==> src/rtl/irq_ctrl.sv <==
// irq_ctrl: machine timer, software and external interrupt sources feeding
// a single-request IDLE/REQ/BUSY handshake toward the CSR file.
module irq_ctrl #(
    parameter int PRESCALE = 1
) (
    input  logic        clk,
    input  logic        reset,
    input  logic [4:0]  bus_addr,
    input  logic [31:0] bus_wdata,
    input  logic        bus_we,
    input  logic        bus_re,
    output logic [31:0] bus_rdata,
    output logic        bus_rvalid,
    input  logic        ext_irq_in,
    input  logic        irq_ack,
    input  logic        irq_done,
    output logic        irq_req,
    output logic [31:0] irq_cause,
    output logic [2:0]  mip_bits
);
    localparam logic [1:0] IDLE = 2'd0;
    localparam logic [1:0] REQ  = 2'd1;
    localparam logic [1:0] BUSY = 2'd2;
    localparam logic [31:0] CAUSE_EXT = 32'h8000_000B;
    localparam logic [31:0] CAUSE_SW  = 32'h8000_0003;
    localparam logic [31:0] CAUSE_TMR = 32'h8000_0007;

    logic [1:0]  state;
    logic [31:0] cause_q;
    logic [2:0]  ext_sync;
    logic        meip;
    logic        msip_q;
    logic        mtip;
    logic [63:0] mtime;
    logic [63:0] mtimecmp;
    logic [31:0] pcnt;
    logic        tick;
    logic        ext_rise;
    logic        wr_tlo, wr_thi, wr_clo, wr_chi, wr_sip;
    logic [31:0] rd_mux;

    assign tick     = pcnt == 32'(PRESCALE - 1);
    assign mtip     = mtime >= mtimecmp;
    // ext_sync[1] is the synchronized level; ext_sync[2] is its previous value
    assign ext_rise = ext_sync[1] & ~ext_sync[2];
    assign wr_tlo   = bus_we && bus_addr == 5'h00;
    assign wr_thi   = bus_we && bus_addr == 5'h04;
    assign wr_clo   = bus_we && bus_addr == 5'h08;
    assign wr_chi   = bus_we && bus_addr == 5'h0C;
    assign wr_sip   = bus_we && bus_addr == 5'h10;

    assign irq_req   = state == REQ;
    assign irq_cause = state == IDLE ? 32'd0 : cause_q;
    assign mip_bits  = {meip, mtip, msip_q};

    always_comb begin
        rd_mux = bus_addr == 5'h00 ? mtime[31:0]
               : bus_addr == 5'h04 ? mtime[63:32]
               : bus_addr == 5'h08 ? mtimecmp[31:0]
               : bus_addr == 5'h0C ? mtimecmp[63:32]
               : bus_addr == 5'h10 ? {31'd0, msip_q}
               : 32'd0;
    end

    always_ff @(posedge clk or posedge reset) begin
        if (reset) begin
            ext_sync <= '0;
            meip     <= 1'b0;
        end else begin
            ext_sync <= {ext_sync[1:0], ext_irq_in};
            // a fresh edge outranks the clear from an external-cause ack
            meip     <= ext_rise ? 1'b1
                      : (state == REQ && irq_ack && cause_q == CAUSE_EXT) ? 1'b0
                      : meip;
        end
    end

    always_ff @(posedge clk or posedge reset) begin
        if (reset) begin
            pcnt     <= '0;
            mtime    <= '0;
            mtimecmp <= '1;
            msip_q   <= 1'b0;
        end else begin
            pcnt <= tick ? 32'd0 : pcnt + 32'd1;
            if (wr_tlo)
                mtime[31:0] <= bus_wdata;
            else if (wr_thi)
                mtime[63:32] <= bus_wdata;
            else if (tick)
                mtime <= mtime + 64'd1;
            if (wr_clo)
                mtimecmp[31:0] <= bus_wdata;
            if (wr_chi)
                mtimecmp[63:32] <= bus_wdata;
            if (wr_sip)
                msip_q <= bus_wdata[0];
        end
    end

    always_ff @(posedge clk or posedge reset) begin
        if (reset) begin
            bus_rdata  <= '0;
            bus_rvalid <= 1'b0;
        end else begin
            bus_rvalid <= bus_re;
            if (bus_re)
                bus_rdata <= rd_mux;
        end
    end

    always_ff @(posedge clk or posedge reset) begin
        if (reset) begin
            state   <= IDLE;
            cause_q <= '0;
        end else begin
            case (state)
                IDLE: if (meip || msip_q || mtip) begin
                    state   <= REQ;
                    cause_q <= meip ? CAUSE_EXT : msip_q ? CAUSE_SW : CAUSE_TMR;
                end
                REQ:  if (irq_ack) state <= BUSY;
                BUSY: if (irq_done) state <= IDLE;
                default: state <= IDLE;
            endcase
        end
    end
endmodule

==> config.mk <==
export PLATFORM = ihp-sg13g2
export DESIGN_NAME = irq_ctrl
export DESIGN_NICKNAME = d
export VERILOG_FILES = /design/src/rtl/irq_ctrl.sv
export SDC_FILE = /design/constraint.sdc
export NUM_CORES = 1
export LEC_CHECK = 0
export BUFFER_PORTS_ARGS = -buffer_cell sg13g2_buf_4
export CAP_MARGIN = 30
export CORE_MARGIN = 20
export CORE_UTILIZATION = 60
export CTS_CLUSTER_DIAMETER = 150
export CTS_CLUSTER_SIZE = 4
export DETAILED_ROUTE_END_ITERATION = 10
export PLACE_DENSITY_LB_ADDON = 0.2
export SLEW_MARGIN = 30
export SYNTH_ARGS = -nofsm -noshare
export SYNTH_HDL_FRONTEND = slang
export SYNTH_SLANG_ARGS = --single-unit
==> constraint.sdc <==
create_clock -name clk -period 5.07 [get_ports clk]
set_input_delay 0.7605 -clock clk [delete_from_list [all_inputs] [get_ports clk]]
set_output_delay 0.7605 -clock clk [all_outputs]
set_load 0.05 [all_outputs]
==> flow_results.xml <==
<?xml version="1.0" encoding="UTF-8"?>
<metrics>
  <group name="place">
    <metric name="place.gp.congestion" unit="">0.533</metric>
    <metric name="dp.final_hpwl" unit="um">36800</metric>
    <metric name="port_buffers" unit="">85</metric>
  </group>
  <group name="power">
    <metric name="leakage" unit="uW">0.872</metric>
    <metric name="p_total" unit="uW">5920</metric>
    <metric name="pwr_density_cell" unit="mW/mm2">233</metric>
    <metric name="peakVddDrop" unit="uV">3310</metric>
  </group>
  <group name="clocking">
    <metric name="clkSlewWorstSetupHoldPaths" unit="ns">0.02</metric>
    <metric name="postCtsHoldBufs" unit="">0</metric>
    <metric name="insertion_delay" unit="ns">0.33</metric>
    <metric name="htree_levels" unit="">3</metric>
    <metric name="clk_root_buffer_cell" unit="">sg13g2_buf_8</metric>
    <metric name="post-cts-setup-buffers" unit="">0</metric>
    <metric name="clock_path_buffers" unit="">3</metric>
    <metric name="cts_inserted_buffers" unit="">60</metric>
    <metric name="tritoncts" unit="">built</metric>
    <metric name="post_cts_resize_count" unit="">0</metric>
    <metric name="cts_num_sinks" unit="">203</metric>
  </group>
  <group name="timing">
    <metric name="worst_slew_pin_slew" unit="ns">0.584</metric>
    <metric name="period_share" unit="%">60.1</metric>
    <metric name="worst_clock_skew" unit="ns">0.0184</metric>
    <metric name="hold_viol_final" unit="">0</metric>
    <metric name="timing.final.setup_violations" unit="">0</metric>
    <metric name="rsz0062_at_grt" unit="">no</metric>
    <metric name="report.final.slew_viol_count" unit="">0</metric>
    <metric name="setup_total_negative_slack" unit="ns">0</metric>
    <metric name="max_slew_margin" unit="%">76.7</metric>
    <metric name="fanout_violations" unit="">0</metric>
    <metric name="final_critical_period" unit="ns">3.05</metric>
    <metric name="max_freq" unit="MHz">328</metric>
  </group>
  <group name="worst_hold_path">
    <metric name="min_path_cells" unit="">0</metric>
    <metric name="timing.hold.worst.class" unit="">flop to flop</metric>
  </group>
  <group name="global_routing">
    <metric name="groute.usage.overall" unit="%">11.9</metric>
    <metric name="grt-ovfl-total" unit="">0</metric>
    <metric name="initial_antenna_violation_count" unit="">0</metric>
    <metric name="first_global_vias" unit="">10800</metric>
    <metric name="grt_first_pass_wirelength" unit="um">75600</metric>
    <metric name="grt_start_max_net_pins" unit="">9</metric>
  </group>
  <group name="detailed_routing">
    <metric name="ant_nets" unit="">0</metric>
    <metric name="detailedRoute.firstPassIterationCount" unit="">5</metric>
    <metric name="dr.max_layer_used" unit="">Metal5</metric>
    <metric name="number_of_vias_per_cell_after_detailed_routing" unit="">7.01</metric>
    <metric name="wl_per_cell" unit="um">30.5</metric>
    <metric name="detail_route.drc_violations" unit="">0</metric>
    <metric name="metal4RoutedLength" unit="um">3040</metric>
    <metric name="wl_metal2" unit="um">24800</metric>
    <metric name="num_vias" unit="">11300</metric>
    <metric name="detailroute.wirelength.metal3" unit="um">21500</metric>
    <metric name="dr.first_iter.drc_count" unit="">1003</metric>
    <metric name="routed_wl" unit="um">49300</metric>
  </group>
  <group name="flow_run">
    <metric name="maximum_capacitance_violations" unit="">0</metric>
  </group>
  <group name="die">
    <metric name="fp.coreArea" unit="mm2">0.0363</metric>
    <metric name="num_tap_cells" unit="">0</metric>
    <metric name="die_height" unit="um">232</metric>
    <metric name="io_pins" unit="">113</metric>
    <metric name="fp.dieArea" unit="mm2">0.0539</metric>
    <metric name="floorplan.initialDensity" unit="%">61.1</metric>
    <metric name="core.rowCount" unit="">50</metric>
    <metric name="die_w" unit="um">232</metric>
  </group>
  <group name="critical_path">
    <metric name="cpMaxStageDelayCell" unit="">sg13g2_nor4_1</metric>
    <metric name="timing.critical_path.required" unit="ns">4.31</metric>
    <metric name="setup.worst_path.class" unit="">flop to output port</metric>
    <metric name="timing.critical_path.from_type" unit="">flop</metric>
    <metric name="worst-r2r-setup-slack" unit="ns">2.49</metric>
    <metric name="end_kind" unit="">output port</metric>
    <metric name="path_cells" unit="">or2_1 -&gt; a221oi_1 -&gt; o21ai_1 -&gt; a21oi_1 -&gt; nor2_1 -&gt; nor4_1 -&gt; a21o_1 -&gt; nand2_1 -&gt; buf_4</metric>
    <metric name="critPathMaxStageDelay" unit="ns">0.49</metric>
    <metric name="worst-endpoint-arrival" unit="ns">2.29</metric>
    <metric name="crit_path_max_fanout" unit="">7</metric>
    <metric name="worstRegToRegCells" unit="">8</metric>
  </group>
  <group name="logic_synthesis">
    <metric name="synth_cell_type_count" unit="">36</metric>
    <metric name="syn_area" unit="mm2">0.0222</metric>
    <metric name="syn_avg_cell_area" unit="um2">15.0</metric>
    <metric name="number_of_register_bits_inferred_by_synthesis" unit="">203</metric>
    <metric name="seq_area_frac_synth" unit="%">44.9</metric>
    <metric name="number_of_instances_in_the_synthesized_netlist" unit="">1483</metric>
    <metric name="synthesis.yosys.warnings" unit="">1</metric>
  </group>
  <group name="final_layout">
    <metric name="diodes" unit="">0</metric>
    <metric name="area_growth_syn_to_layout" unit="%">14.4</metric>
    <metric name="num-nets-final" unit="">1656</metric>
    <metric name="post_route_cells_drive_above_1_share" unit="%">10.3</metric>
  </group>
  <group name="status">
    <metric name="result_of_the_run" unit="">complete, no violations</metric>
  </group>
</metrics>
[critical path, delay by kind of cell, from the launching register on]
kind            cells  cell delay, ns
simple gates        4            0.83
compound gates      4            0.76
flops               1            0.23
buf+inv             1            0.13
[report_power, final]
part | switching (uW) | internal, uW
combinational | 497 | 320
sequential | 245 | 2490
clock | 648 | 1720
total | 1390 | 4530
[synth_stat cells]
library cell,number,area (um2)
sg13g2_o21ai_1,227,2060
sg13g2_dfrbpq_1,203,9940
sg13g2_a21oi_1,134,1220
sg13g2_nand2_1,131,951
sg13g2_buf_1,126,914
sg13g2_nor2_1,123,893
sg13g2_inv_1,57,310
sg13g2_a22oi_1,54,586
sg13g2_nand3_1,52,472
sg13g2_nor2b_1,45,408
sg13g2_xnor2_1,40,581
sg13g2_nand4_1,34,370
sg13g2_buf_8,30,708
sg13g2_and2_1,23,209
sg13g2_nor3_1,23,209
sg13g2_nor4_1,23,250
sg13g2_xor2_1,21,305
sg13g2_a221oi_1,20,290
sg13g2_nand2b_1,20,181
sg13g2_a21o_1,17,216
sg13g2_buf_2,12,109
sg13g2_and4_1,11,160
sg13g2_or2_1,11,99.8
sg13g2_buf_4,10,145
sg13g2_or3_1,7,88.9
sg13g2_nor2_2,5,54.4
sg13g2_nor4_2,5,109
sg13g2_or4_1,5,72.6
sg13g2_and3_1,3,38.1
sg13g2_nor3_2,3,49.0
sg13g2_buf_16,2,90.7
sg13g2_mux2_1,2,36.3
sg13g2_a21o_2,1,14.5
sg13g2_and3_2,1,12.7
sg13g2_or2_2,1,10.9
sg13g2_tielo,1,7.26
[area by class of cell]
cell class / instances / area, um2
inverter: 57 / 310
fill: 1690 / 10900
timing repair buffer: 221 / 2220
tie: 27 / 196
multi-input combinational: 1042 / 9940
sequential: 203 / 9940
clock inverter: 1 / 5.44
clock buffer: 65 / 2750
[final timing paths]
check | from | to
worst max register to register | mtime[1] | mtime[57]
worst max-delay path | mtime[49] | mip_bits[1]
min in group asynchronous | reset | pcnt[11]
max in group asynchronous | reset | bus_rdata[23]
worst min register to register | ext_sync[0] | ext_sync[1]
worst min-delay path | ext_sync[0] | ext_sync[1]
[sequential cells by signal, summed over array words and instances, names as in the netlist]
signal      flops
cause_q         3
mtime          64
bus_rdata      32
meip            1
mtimecmp       64
ext_sync        3
state           2
msip_q          1
bus_rvalid      1
pcnt           32
[cells by family after synthesis]
family	synth area share, %
other	0.0327
AO/OA/AOI/OAI	19.8
multiplexers	0.164
flip-flops	44.9
buffers and inverters	10.3
XOR/XNOR	3.99
AND/OR/NAND/NOR	20.9
[per-layer routing]
metal	global-route usage [%]	up-vias
Metal1	-	5496
Metal2	30.2	5330
Metal3	18.3	487
Metal4	0.532	8
Metal5	0	-
[stage by stage]
| step | cells | setup slack, ns | hold WS, ns | util (%) | cell area (um2) |
|---|---|---|---|---|---|
| after floorplan | 1509 | 0.661 | 0.184 | - | 22400 |
| final | 1616 | 2.02 | 0.190 | 69.9 | 25400 |
| after global routing | 1616 | 1.97 | 0.197 | 69.9 | 25400 |
| after CTS | 1616 | 2.12 | 0.190 | 69.9 | 25400 |
| after detailed placement | 1550 | 2.27 | 0.184 | 62.3 | 22600 |
| after global placement | 1550 | 2.40 | 0.185 | 62.3 | 22600 |
[layout by cell type (no fill, tap or decap), types with 54 or more instances in the layout]
master and n:
sg13g2_buf_1 136, sg13g2_buf_16 56, sg13g2_a22oi_1 54, sg13g2_o21ai_1 227, sg13g2_buf_4 85, sg13g2_inv_1 58
sg13g2_a21oi_1 134, sg13g2_nand2_1 131, sg13g2_dfrbpq_1 203, sg13g2_nor2_1 123
(Power assumes the default switching activity.)
